File: src/rtl/atomic_access_ctrl_if.sv
// Bus bundle between the datapath/dcache/link-module environment and
// atomic_access_ctrl.
//   slave  : the controller's view (requests, cache and link verdict in;
//            dhit/dmemload, cache access, link controls and stats out)
//   master : the environment's view (datapath, dcache and link module)
interface atomic_access_ctrl_if #(
  parameter int WORD_W = 32,
  parameter int CNT_W  = 16
);
  // datapath request / response
  logic              dmemREN;
  logic              dmemWEN;
  logic              datomic;
  logic [WORD_W-1:0] dmemaddr;
  logic [WORD_W-1:0] dmemstore;
  logic              dhit;
  logic [WORD_W-1:0] dmemload;
  // dcache port
  logic              c_ren;
  logic              c_wen;
  logic [WORD_W-1:0] c_addr;
  logic [WORD_W-1:0] c_store;
  logic              c_hit;
  logic [WORD_W-1:0] c_load;
  // link module
  logic [WORD_W-1:0] lm_addr_cpu;
  logic              lm_update;
  logic              lm_invalid_cpu;
  logic              lm_write_valid;
  // SC statistics
  logic [CNT_W-1:0]  sc_ok_cnt;
  logic [CNT_W-1:0]  sc_fail_cnt;

  modport slave (
    input  dmemREN, dmemWEN, datomic, dmemaddr, dmemstore,
    input  c_hit, c_load, lm_write_valid,
    output dhit, dmemload, c_ren, c_wen, c_addr, c_store,
    output lm_addr_cpu, lm_update, lm_invalid_cpu, sc_ok_cnt, sc_fail_cnt
  );

  modport master (
    output dmemREN, dmemWEN, datomic, dmemaddr, dmemstore,
    output c_hit, c_load, lm_write_valid,
    input  dhit, dmemload, c_ren, c_wen, c_addr, c_store,
    input  lm_addr_cpu, lm_update, lm_invalid_cpu, sc_ok_cnt, sc_fail_cnt
  );
endinterface

File: src/rtl/atomic_access_ctrl.sv
// atomic_access_ctrl: sequences LL/SC accesses between the datapath dcache
// request port and the dcache, driving the link module (addr_cpu, update,
// invalid_cpu) and consuming its write_valid verdict. Plain loads/stores pass
// straight through. Keeps saturating SC success/fail counters.
// Ports:
//   CLK  : clock, rising edge
//   nRST : synchronous active-low reset; forces every output to 0 while low
//   bus  : atomic_access_ctrl_if.slave (datapath, dcache, link module, stats)
module atomic_access_ctrl #(
  parameter int WORD_W = 32,
  parameter int CNT_W  = 16
) (
  input logic                 CLK,
  input logic                 nRST,
  atomic_access_ctrl_if.slave bus
);

  typedef enum logic [2:0] {IDLE, LL_RD, SC_CHK, SC_WR, SC_FAIL} state_t;

  state_t            state, state_n;
  logic [WORD_W-1:0] req_addr, req_data;
  logic [CNT_W-1:0]  ok_cnt, fail_cnt;
  logic              capture;
  logic              sc_ok, sc_fail;

  // An atomic request is latched in IDLE; the cache is not touched that cycle.
  assign capture = (state == IDLE) && bus.datomic && (bus.dmemREN || bus.dmemWEN);

  // state register + request capture
  always_ff @(posedge CLK) begin
    if (!nRST) begin
      state    <= IDLE;
      req_addr <= '0;
      req_data <= '0;
    end else begin
      state <= state_n;
      if (capture) begin
        req_addr <= bus.dmemaddr;
        req_data <= bus.dmemstore;
      end
    end
  end

  // saturating SC statistics
  always_ff @(posedge CLK) begin
    if (!nRST) begin
      ok_cnt   <= '0;
      fail_cnt <= '0;
    end else begin
      if (sc_ok && ok_cnt != '1)     ok_cnt   <= ok_cnt + 1'b1;
      if (sc_fail && fail_cnt != '1) fail_cnt <= fail_cnt + 1'b1;
    end
  end

  // next state
  always_comb begin
    state_n = state;
    case (state)
      IDLE:    if (capture) state_n = bus.dmemREN ? LL_RD : SC_CHK; // REN wins: LL
      LL_RD:   if (bus.c_hit) state_n = IDLE;
      SC_CHK:  state_n = bus.lm_write_valid ? SC_WR : SC_FAIL;
      // A hit means the write already committed, even if the link dropped
      // in the same cycle.
      SC_WR:   if (bus.c_hit) state_n = IDLE;
               else if (!bus.lm_write_valid) state_n = SC_FAIL;
      SC_FAIL: state_n = IDLE;
      default: state_n = IDLE;
    endcase
  end

  // outputs
  always_comb begin
    bus.dhit           = 1'b0;
    bus.dmemload       = '0;
    bus.c_ren          = 1'b0;
    bus.c_wen          = 1'b0;
    bus.c_addr         = '0;
    bus.c_store        = '0;
    bus.lm_addr_cpu    = '0;
    bus.lm_update      = 1'b0;
    bus.lm_invalid_cpu = 1'b0;
    bus.sc_ok_cnt      = '0;
    bus.sc_fail_cnt    = '0;
    sc_ok              = 1'b0;
    sc_fail            = 1'b0;
    if (nRST) begin
      bus.lm_addr_cpu = req_addr;
      bus.sc_ok_cnt   = ok_cnt;
      bus.sc_fail_cnt = fail_cnt;
      case (state)
        IDLE: begin
          if (!bus.datomic) begin
            bus.c_ren    = bus.dmemREN;
            bus.c_wen    = bus.dmemWEN;
            bus.c_addr   = bus.dmemaddr;
            bus.c_store  = bus.dmemstore;
            bus.dhit     = bus.c_hit;
            bus.dmemload = bus.c_load;
          end
        end
        LL_RD: begin
          bus.c_ren  = 1'b1;
          bus.c_addr = req_addr;
          if (bus.c_hit) begin
            bus.dhit      = 1'b1;
            bus.dmemload  = bus.c_load;
            bus.lm_update = 1'b1;
          end
        end
        SC_WR: begin
          bus.c_wen   = 1'b1;
          bus.c_addr  = req_addr;
          bus.c_store = req_data;
          if (bus.c_hit) begin
            bus.dhit           = 1'b1;
            bus.dmemload       = {{(WORD_W-1){1'b0}}, 1'b1};
            bus.lm_invalid_cpu = 1'b1;
            sc_ok              = 1'b1;
          end
        end
        SC_FAIL: begin
          bus.dhit           = 1'b1;
          bus.lm_invalid_cpu = 1'b1;
          sc_fail            = 1'b1;
        end
        default: ;
      endcase
    end
  end

endmodule
File: src/flat_wrapper.sv
// flat-port wrapper written by rule: the top's interface ports become plain ports
module atomic_access_ctrl_flat 
#(
  parameter int WORD_W = 32,
  parameter int CNT_W  = 16
)
  (CLK, nRST, bus_dmemREN, bus_dmemWEN, bus_datomic, bus_dmemaddr, bus_dmemstore, bus_c_hit, bus_c_load, bus_lm_write_valid, bus_dhit, bus_dmemload, bus_c_ren, bus_c_wen, bus_c_addr, bus_c_store, bus_lm_addr_cpu, bus_lm_update, bus_lm_invalid_cpu, bus_sc_ok_cnt, bus_sc_fail_cnt);
  atomic_access_ctrl_if #(.WORD_W(WORD_W), .CNT_W(CNT_W)) bus_i ();
  input logic CLK;
  input logic nRST;
  input wire logic [$bits(bus_i.dmemREN)-1:0] bus_dmemREN;
  input wire logic [$bits(bus_i.dmemWEN)-1:0] bus_dmemWEN;
  input wire logic [$bits(bus_i.datomic)-1:0] bus_datomic;
  input wire logic [$bits(bus_i.dmemaddr)-1:0] bus_dmemaddr;
  input wire logic [$bits(bus_i.dmemstore)-1:0] bus_dmemstore;
  input wire logic [$bits(bus_i.c_hit)-1:0] bus_c_hit;
  input wire logic [$bits(bus_i.c_load)-1:0] bus_c_load;
  input wire logic [$bits(bus_i.lm_write_valid)-1:0] bus_lm_write_valid;
  output wire logic [$bits(bus_i.dhit)-1:0] bus_dhit;
  output wire logic [$bits(bus_i.dmemload)-1:0] bus_dmemload;
  output wire logic [$bits(bus_i.c_ren)-1:0] bus_c_ren;
  output wire logic [$bits(bus_i.c_wen)-1:0] bus_c_wen;
  output wire logic [$bits(bus_i.c_addr)-1:0] bus_c_addr;
  output wire logic [$bits(bus_i.c_store)-1:0] bus_c_store;
  output wire logic [$bits(bus_i.lm_addr_cpu)-1:0] bus_lm_addr_cpu;
  output wire logic [$bits(bus_i.lm_update)-1:0] bus_lm_update;
  output wire logic [$bits(bus_i.lm_invalid_cpu)-1:0] bus_lm_invalid_cpu;
  output wire logic [$bits(bus_i.sc_ok_cnt)-1:0] bus_sc_ok_cnt;
  output wire logic [$bits(bus_i.sc_fail_cnt)-1:0] bus_sc_fail_cnt;
  assign bus_i.dmemREN = bus_dmemREN;
  assign bus_i.dmemWEN = bus_dmemWEN;
  assign bus_i.datomic = bus_datomic;
  assign bus_i.dmemaddr = bus_dmemaddr;
  assign bus_i.dmemstore = bus_dmemstore;
  assign bus_i.c_hit = bus_c_hit;
  assign bus_i.c_load = bus_c_load;
  assign bus_i.lm_write_valid = bus_lm_write_valid;
  assign bus_dhit = bus_i.dhit;
  assign bus_dmemload = bus_i.dmemload;
  assign bus_c_ren = bus_i.c_ren;
  assign bus_c_wen = bus_i.c_wen;
  assign bus_c_addr = bus_i.c_addr;
  assign bus_c_store = bus_i.c_store;
  assign bus_lm_addr_cpu = bus_i.lm_addr_cpu;
  assign bus_lm_update = bus_i.lm_update;
  assign bus_lm_invalid_cpu = bus_i.lm_invalid_cpu;
  assign bus_sc_ok_cnt = bus_i.sc_ok_cnt;
  assign bus_sc_fail_cnt = bus_i.sc_fail_cnt;
  atomic_access_ctrl #(.WORD_W(WORD_W), .CNT_W(CNT_W)) u_core (.CLK(CLK), .nRST(nRST), .bus(bus_i));
endmodule
File: config.mk
export PLATFORM = ihp-sg13g2
export DESIGN_NAME = atomic_access_ctrl_flat
export DESIGN_NICKNAME = d
export VERILOG_FILES = /design/src/rtl/atomic_access_ctrl_if.sv /design/src/rtl/atomic_access_ctrl.sv /design/src/flat_wrapper.sv
export SDC_FILE = /design/constraint.sdc
export NUM_CORES = 1
export LEC_CHECK = 0
export ABC_CLOCK_PERIOD_IN_PS = 1400
export BUFFER_PORTS_ARGS = -buffer_cell sg13g2_buf_1
export CORE_UTILIZATION = 40
export DETAILED_ROUTE_END_ITERATION = 16
export PLACE_DENSITY_LB_ADDON = 0.15
export SLEW_MARGIN = 20
export SYNTH_ARGS = -nofsm -noshare
export SYNTH_HDL_FRONTEND = slang
export SYNTH_SLANG_ARGS = --single-unit
File: constraint.sdc
create_clock -name CLK -period 1.4 [get_ports CLK]
set_input_delay 0.07 -clock CLK [delete_from_list [all_inputs] [get_ports CLK]]
set_output_delay 0.07 -clock CLK [all_outputs]
set_load 0.01 [all_outputs]
==> results of run 1 <==
## per-stage QoR
step	instance area (sq um)	setup TNS [ns]	total power [mW]	cells	hold slack [ns]
floorplan	11600	0	4.51	860	0.128
global placement	13900	0	4.83	1171	0.247
detailed placement	13900	0	4.84	1171	0.246
CTS	15900	0	7.60	1269	0.0000305
global route	16300	-4.29	7.89	1274	0.00702
finish	16300	-0.000975	7.62	1274	0.0249
## kinds of logic after synthesis
group                  count (synthesis)
AO/OA/AOI/OAI                        164
AND/OR/NAND/NOR                      375
buffers and inverters                111
multiplexers                          12
flip-flops                            99
other                                  1
## worst register-to-register path, stage by stage, from the launching register on
cell	delay (ns)
dfrbpq_2	0.20
or2_2	0.15
buf_1	0.11
nor4_2	0.17
buf_8	0.13
buf_1	0.12
buf_1	0.14
nand2_1	0.08
a21oi_1	0.09
## cell usage in the layout, fill, tap and decap left out, drive strengths merged, types with 7 or more instances in the layout
master       instances
tiehi               99
nand4               10
mux2                12
inv                 60
nor4                10
o21ai               11
nand2b              69
and2                95
a22oi               32
and4                 7
nor3                19
buf                400
dfrbpq              99
a21o                36
dlygate4sd3         65
nor2b               34
a21oi               81
nand2               78
nor2                26
nand3               16
## flip-flops by register name, summed over array words and instances (netlist names)
name	count
u_core.ok_cnt	16
u_core.req_addr	32
u_core.fail_cnt	16
u_core.state	3
u_core.req_data	32
## per-layer routing
layer / track usage [%] / share of wire [%]
Metal4: 0.309 / 2.5
Metal5: 0 / 0
Metal2: 22.9 / 52
Metal3: 14.8 / 45
## power by group
part | total [mW] | switching [mW] | internal [mW]
combinational | 0.981 | 0.458 | 0.523
sequential | 4.04 | 0.0554 | 3.98
clock | 2.60 | 0.857 | 1.74
total | 7.62 | 1.37 | 6.24
## area by class of cell
cell class	count	area (sq um)
fillers	1430	10500
multi-input cells	551	5330
flip-flops and latches	99	4850
repair buffers	448	4290
clock buffers	17	749
tie cells	99	719
inverters	47	256
clock inverters	13	70.8
## final timing paths
kind	to	slack (ns)	cells past startpoint
worst max-delay path	bus_c_store[21]	-0.001	8
worst min-delay path	u_core.state[0]	0.02	3
worst max register to register	u_core.req_addr[8]	0.08	8
worst min register to register	u_core.req_data[8]	0.30	2
## timing repair
action	4_1_cts	5_1_grt
setup endpoints to repair	92	109
hold buffers	65	0
pin swaps	2	3
gates cloned	0	0
setup buffers	3	5
resized for setup	22	112
hold endpoints to repair	67	0
==> metrics.cfg, run 1 <==
[yosys]
synth_compound_area_share_pct = 15.5
synth_top_cell_by_area = dfrbpq_1
synthMuxAreaShare_pct = 1.99
syn_inst = 762
synth.most_common_cell = dfrbpq_1
seq_area_frac_synth_pct = 44.4
synth.distinct_cells = 31
synthTopCellsByArea = dfrbpq_1 (44%), and2_1 (7.9%), a21oi_1 (6.7%), nand2b_1 (5.7%), nand2_1 (5.2%)
synthesis.area_sq_um = 10900
ys_seq_elements = 99
synth_comb_area_leader = simple AND/OR/NAND/NOR gates
yosysTopAreaCellShare_pct = 44.4
synth-simple-area-share_pct = 30.8
yosys_warnings = 1
ys_top_cells_by_count = dfrbpq_1 (99), and2_1 (95), a21oi_1 (81)
dominantRegCellSynth = dfrbpq_1
synth.avg_cell_area_sq_um = 14.3
synth_xor_area_share_pct = 0

[route]
post_drt_wl_per_cell_microns = 22.8
dr.pass1.iters = 7
ant_nets = 0
drc_errors = 0
wl_metal3_microns = 13100
wl_metal4_microns = 740
via_per_inst = 5.15
wl_metal2_microns = 15200
routed_wl_microns = 29100
drtIter0Drc = 290
num_vias = 6566

[setup_path]
crit_family = simple AND/OR/NAND/NOR gates
worstPathArrival_ns = 1.33
cp_data_required_time_ns = 1.33
crit_chain = or2_2, nor3_2, buf_8, buf_16, buf_8, and2_1, a21o_1, buf_2
cp-end-kind = primary output
start_kind = flip-flop
crit_buf_inv = 4
worstSetupPathType = flip-flop to primary output
crit_fanout = 8
crit_top_cell = buf_8
r2r-start = u_core.state[1]
max_stage_delay_ns = 0.20
setup.worst_path.start = u_core.state[1]
crit_slowest_cell = dfrbpq_2

[clocking]
cts.clk_slew.worst_paths_ns = 0.03
clockRootBuffer = buf_8
cts.path.max_buffers = 2
cts_tree = built
worstSkewPairLatency_ns = 0.30
htreeDepth = 4
cts.sinks = 99
cts_made_buffers = 17

[timing]
drv_fanout = 1
clock_skew_ns = 0.00305
final-hold-violation-count = 0
worst_slew_pin_slew_ns = 0.285
fmax_mhz = 714
setup_viol = 1
rsz0062_at_grt = yes
layout_worst_path_cycle_share_pct = 100
drv_slew = 0
period_needed_ns = 1.40
setup_ws_ns = -0.000975
relSlewSlack_pct = 88.6

[floorplan]
core_sq_um = 26800
die_w_microns = 200
rows = 43
ios = 268
taps = 0
initial_core_util_pct = 40.9
die_y_microns = 200
dieArea_sq_um = 40100

[grt]
grt_pass1_vias = 6643
grt.overflow.total = 0
grt_max_degree = 17
track_usage_pct = 9.29
grt_pass1_wl_microns = 43300
antenna_found_initial = 0

[cells_and_area]
drive_above_1_share_pct = 11.9
n_antenna_cell = 0
fin_nets = 1366
fin_util_pct = 60.8
area_growth_syn_to_layout_pct = 48.7

[place]
post-dp-hpwl_microns = 22600
io_buffers = 267
post-place-ws_ns = 0.103
place.gp.congestion = 0.567

[pwr]
leakage_nw = 764
power-per-cell-area_nw_per_um2 = 468
ir_drop_mv = 7.33

[worst_hold_path]
hold_class = input port to flip-flop
min_from = bus_dmemREN

[flow_run]
maxCapViolCount = 0

[outcome]
failed_checks = fanout limit, setup timing
outcome = finished with violations

No activity file was read; power rests on OpenSTA's default activity.
==> run 2, diff against run 1 <==
--- a/config.mk
+++ b/config.mk
@@ -5,6 +5,7 @@
 export SDC_FILE = /design/constraint.sdc
 export NUM_CORES = 1
 export LEC_CHECK = 0
+export ABC_AREA = 1
 export ABC_CLOCK_PERIOD_IN_PS = 1400
 export BUFFER_PORTS_ARGS = -buffer_cell sg13g2_buf_1
 export CORE_UTILIZATION = 40
==> run 2 against run 1 <==
Clock skew is 0.00056 ns higher. Worst setup slack worse by 0.19 ns. The flow still finishes with violations (fanout limit, setup timing). Final area grew 9.2%. Flip-flop and latch count unchanged. First-iteration DRC count rose by 32%.
==> metrics.cfg, run 2 <==
[outcome]
outcome = finished with violations
failed_checks = fanout limit, setup timing

[cells_and_area]
layout_common_cells = buf_1 (300), inv_1 (169), o21ai_1 (136)
fillers = 1385
fin_nets = 1530
top_regs = u_core.req_addr (32), u_core.req_data (32)
finalNonFillerCells = 1438
multi_input_area_sq_um = 5020
drive_above_1_share_pct = 18.7
design_area_sq_um = 17800
fin_util_pct = 66.4
n_antenna_cell = 0
final_common_cell = buf_1
final-seq-area_sq_um = 4860
area_growth_syn_to_layout_pct = 62.9

[grt]
grt_pass1_wl_microns = 43700
grt.overflow.total = 0
track_usage_pct = 9.43
antenna_found_initial = 0
grt_max_degree = 17
grt_pass1_vias = 6805

[yosys]
dominantRegCellSynth = dfrbpq_1
synth_top_cell_by_area = dfrbpq_1
yosys_warnings = 1
synth.distinct_cells = 28
ys_top_cells_by_count = inv_1 (160), o21ai_1 (136), nand2_1 (110)
synth_xor_area_share_pct = 1.33
synth_comb_area_leader = simple AND/OR/NAND/NOR gates
synth.most_common_cell = inv_1
synth-simple-area-share_pct = 22.6
synth.avg_cell_area_sq_um = 12.8
yosysTopAreaCellShare_pct = 44.5
seq_area_frac_synth_pct = 44.5
ys_seq_elements = 99
syn_inst = 849
synthMuxAreaShare_pct = 0
synthesis.area_sq_um = 10900
synth_compound_area_share_pct = 19.4
synthTopCellsByArea = dfrbpq_1 (44%), o21ai_1 (11%), inv_1 (8.0%), a21oi_1 (7.7%), nand2_1 (7.3%)

[route]
via_per_inst = 4.91
drc_errors = 0
routed_wl_microns = 29900
ant_nets = 0
post_drt_wl_per_cell_microns = 20.8
dr.pass1.iters = 5
drtIter0Drc = 382
num_vias = 7061

[timing]
rsz0062_at_grt = yes
fmax_mhz = 627
setup_ws_ns = -0.195
drv_slew = 0
setup_viol = 33
period_needed_ns = 1.59
clock_skew_ns = 0.00361
worst_slew_pin_slew_ns = 0.238
relSlewSlack_pct = 90.5
final-hold-violation-count = 0
drv_fanout = 1
layout_worst_path_cycle_share_pct = 114

[setup_path]
crit_fanout = 7
r2r-start = u_core.ok_cnt[1]
worstSetupPathType = flip-flop to flip-flop
worstPathArrival_ns = 1.77
cp_data_required_time_ns = 1.57
cp-end-kind = flip-flop
setup.worst_path.start = u_core.ok_cnt[1]
start_kind = flip-flop

[worst_hold_path]
min_from = bus_dmemaddr[29]
hold_class = input port to flip-flop

[pwr]
power-per-cell-area_nw_per_um2 = 461
power_mw = 8.19
leakage_nw = 693
ir_drop_mv = 10.1

[floorplan]
rows = 43
dieArea_sq_um = 40000
core_sq_um = 26800
die_w_microns = 200
ios = 268
taps = 0
die_y_microns = 200
initial_core_util_pct = 40.7

[clocking]
worstSkewPairLatency_ns = 0.30
cts.sinks = 99
cts_tree = built
cts.clk_slew.worst_paths_ns = 0.03
cts_made_buffers = 17
cts.path.max_buffers = 2
htreeDepth = 4
clockRootBuffer = buf_8

[place]
post-dp-hpwl_microns = 22100
placed_area_sq_um = 14200
io_buffers = 267
post-place-ws_ns = -0.168
place.gp.congestion = 0.574
placed_cells = 1285

[flow_run]
maxCapViolCount = 0

-- run 2: cell count changes in the layout (fill, tap and decap cells not counted), sizes merged, moves of 9 or more --
cell | before | now
nor4 | 10 | 1
and2 | 95 | 2
inv | 60 | 173
a21o | 36 | 0
mux2 | 12 | 0
nand3 | 16 | 26
buf | 400 | 473
a22oi | 32 | 2
nor3 | 19 | 9
a21oi | 81 | 93
nand2 | 78 | 116
o21ai | 11 | 136
-- run 2: kinds of logic (layout without fill, tap and decap cells) --
logic type             count (synthesis)  in the layout
AND/OR/NAND/NOR                      292            292
AO/OA/AOI/OAI                        232            232
buffers and inverters                215            706
flip-flops                            99             99
XOR/XNOR                              10             10
other                                  1             99
-- run 2: final cells by class --
class | instances | share of cell area, %
inverters | 160 | 4.97
clock buffers | 17 | 4.22
flip-flops and latches | 99 | 27.4
tie cells | 99 | 4.05
clock inverters | 13 | 0.399
repair buffers | 516 | 30.7
multi-input cells | 534 | 28.3
-- run 2: worst max-delay path: stages (launching register included) --
cell,delay (ns)
dfrbpq_2,0.19
nand2_2,0.06
nor3_2,0.08
nand4_1,0.16
nor3_2,0.16
nand4_1,0.17
nor3_2,0.11
nand3_1,0.13
buf_8,0.12
nand2_2,0.05
buf_8,0.09
nand2_2,0.06
a21oi_2,0.07
-- run 2: worst paths after layout --
kind / end / slack, ns / cells after the start
min: u_core.req_addr[29] / 0.01 / 3
min reg2reg: u_core.req_addr[9] / 0.29 / 2
max: u_core.ok_cnt[11] / -0.19 / 12
max reg2reg: u_core.ok_cnt[11] / -0.19 / 12
-- run 2: metrics by stage --
step / setup TNS, ns / hold slack, ns
floorplan: -0.844 / 0.205
global placement: -1.17 / 0.275
detailed placement: -2.54 / 0.279
CTS: -2.88 / 0.000682
global route: -12.70 / 0.0156
finish: -3.98 / 0.0134
-- run 2: where the power goes --
part | total, mW | switching, mW | internal (mW)
registers | 4.16 | 0.0524 | 4.11
clock network | 2.61 | 0.869 | 1.74
logic | 1.42 | 0.703 | 0.718
total | 8.19 | 1.62 | 6.57
-- run 2: per-layer routing --
layer | share of wire, % | vias up | global-route usage [%] | routed length, microns
Metal2 | 56 | 3068 | 24.7 | 16900
Metal4 | 4.2 | 0 | 0.221 | 1250
Metal5 | 0 | - | 0 | 0
Metal1 | - | 3810 | - | -
Metal3 | 39 | 183 | 13.9 | 11800
-- run 2: repair_timing --
action,CTS,global route
endpoints found under the setup margin,128,128
hold buffers,59,1
setup buffers,51,19
resized for setup,64,190
pin swaps,19,27
endpoints found under the hold margin,59,1
==> run 3, diff against run 2 <==
--- a/config.mk
+++ b/config.mk
@@ -8,7 +8,7 @@
 export ABC_AREA = 1
 export ABC_CLOCK_PERIOD_IN_PS = 1400
 export BUFFER_PORTS_ARGS = -buffer_cell sg13g2_buf_1
-export CORE_UTILIZATION = 40
+export CORE_UTILIZATION = 25
 export DETAILED_ROUTE_END_ITERATION = 16
 export PLACE_DENSITY_LB_ADDON = 0.15
 export SLEW_MARGIN = 20
==> run 3 against run 2 <==
The flow still finishes with violations (fanout limit, setup timing). Worst setup slack better by 0.080 ns. Hold slack better by 0.0058 ns. Clock power up 2%. Flip-flop and latch count unchanged. Fmax increased by 5.3%. Sequential share of layout area rose by 0.31 points.
==> metrics.cfg, run 3 (synthesis gave the netlist of run 2 again) <==
[route]
num_vias = 6742
dr.pass1.iters = 4
post_drt_wl_per_cell_microns = 21.6
drc_errors = 0
drtIter0Drc = 230
ant_nets = 0
routed_wl_microns = 31000
via_per_inst = 4.70

[place]
io_buffers = 267
post-place-ws_ns = -0.130
post-dp-hpwl_microns = 24200
placed_area_sq_um = 14300
placed_cells = 1302
place.gp.congestion = 0.571

[clocking]
cts_tree = built
worstSkewPairLatency_ns = 0.30
cts.path.max_buffers = 2
clockRootBuffer = buf_8
cts_made_buffers = 17
cts.clk_slew.worst_paths_ns = 0.03
htreeDepth = 4
cts.sinks = 99

[timing]
clock_skew_ns = 0.00369
drv_fanout = 1
holdWs_ns = 0.0192
layout_worst_path_cycle_share_pct = 108
rsz0062_at_grt = yes
setup_ws_ns = -0.115
worst_slew_pin_slew_ns = 0.208
tns_ns = -2.27
relSlewSlack_pct = 91.7
drv_slew = 0
setup_viol = 30
final-hold-violation-count = 0
fmax_mhz = 660
period_needed_ns = 1.51

[pwr]
power_mw = 8.25
p_comb_share_pct = 17.4
p_seq_share_pct = 50.4
leakage_nw = 1650
ir_drop_mv = 12.5
p_sw_mw = 1.67
p_int_mw = 6.58
swShare_pct = 20.2
power-per-cell-area_nw_per_um2 = 470
p_clk_share_pct = 32.1

[flow_run]
maxCapViolCount = 0

[floorplan]
die_w_microns = 244
rows = 54
ios = 268
dieArea_sq_um = 59400
taps = 0
initial_core_util_pct = 25.6
die_y_microns = 244
core_sq_um = 42500

[setup_path]
cp.depth = 16
cp_data_required_time_ns = 1.57
max_stage_delay_ns = 0.19
start_kind = flip-flop
ff2ff_setup_slack_ns = -0.11
crit_fanout = 7
worstPathArrival_ns = 1.69
r2r_cells = 16
crit_top_cell = nand2_2
crit_family = simple AND/OR/NAND/NOR gates
r2r-end = u_core.fail_cnt[12]
crit_buf_inv = 2
setup.worst_path.start = u_core.fail_cnt[1]
r2r-start = u_core.fail_cnt[1]
crit_chain = nand2_2, nor2_2, nand2_2, nor2b_2, nand2_2, nor2b_2, nand2_2, nor2_2, nand3_1, nor2b_2, nand4_1, buf_4, nand2_2, buf_8, nand2_1, a21oi_1
cp-end-kind = flip-flop
crit_slowest_cell = dfrbpq_2
cp-endpoint = u_core.fail_cnt[12]
worstSetupPathType = flip-flop to flip-flop

[grt]
grt_pass1_wl_microns = 46800
grt.overflow.total = 0
grt_max_degree = 17
antenna_found_initial = 0
grt_use_metal4_pct = 0.0366
grt_pass1_vias = 7153
metal3_usage_pct = 11.4
track_usage_pct = 6.77
grt-busiest-layer = Metal2
grtUsagemetal2_pct = 16.1

[outcome]
outcome = finished with violations
failed_checks = fanout limit, setup timing

[cells_and_area]
layout_common_cells = buf_1 (296), inv_1 (169), o21ai_1 (136)
design_area_sq_um = 17600
area_growth_syn_to_layout_pct = 61.1
fin_util_pct = 41.3
n_antenna_cell = 0
top_regs = u_core.req_addr (32), u_core.req_data (32)
final_common_cell = buf_1
drive_above_1_share_pct = 18.4
finalNonFillerCells = 1433
fin_nets = 1525

[worst_hold_path]
min_from = bus_dmemaddr[1]
hold_class = input port to flip-flop

-- run 3: worst register-to-register path: stages (launching register included) --
cell and delay (ns):
dfrbpq_2 0.19, nand2_2 0.06, nor2_2 0.06, nand2_2 0.06, nor2b_2 0.07, nand2_2 0.06, nor2b_2 0.07, nand2_2 0.07
nor2_2 0.06, nand3_1 0.12, nor2b_2 0.07, nand4_1 0.12, buf_4 0.13, nand2_2 0.05, buf_8 0.09, nand2_1 0.05
a21oi_1 0.07
-- run 3: worst min-delay path by stage --
stage / to / depth (start not counted)
after floorplan: u_core.state[1] / 2
after global placement: u_core.req_addr[24] / 2
after detailed placement: u_core.req_addr[24] / 2
after CTS: u_core.req_addr[30] / 3
after global routing: u_core.req_addr[1] / 3
final: u_core.req_addr[1] / 3
-- run 3: repair_timing --
item,CTS,global route
gates cloned,0,0
setup buffers,39,13
pin swaps,16,15
endpoints found under the hold margin,56,1
setup endpoints to repair,129,151
resized for setup,108,142
hold buffers,56,1
-- run 3: per-layer routing --
layer | up-vias | wire length (microns)
Metal5 | - | 0
Metal4 | 0 | 167
Metal3 | 33 | 14100
Metal2 | 2905 | 16700
Metal1 | 3804 | -
-- run 3: cell type report --
type / instances / area, sq um
clock inverter: 13 / 70.8
multi-input combinational: 534 / 4980
clock buffer: 17 / 749
timing repair buffer: 511 / 5290
sequential: 99 / 4860
fill: 2789 / 25000
tie: 99 / 719
inverter: 160 / 882
-- run 3: power by group through the flow --
stage / clock network (mW) / logic [mW] / registers (mW)
final: 2.65 / 1.44 / 4.16
after CTS: 2.74 / 1.23 / 4.16
after global routing: 2.85 / 1.59 / 4.18
after detailed placement: 0 / 1.05 / 4.20
after global placement: 0 / 1.05 / 4.20
after floorplan: 0 / 0.593 / 4.18
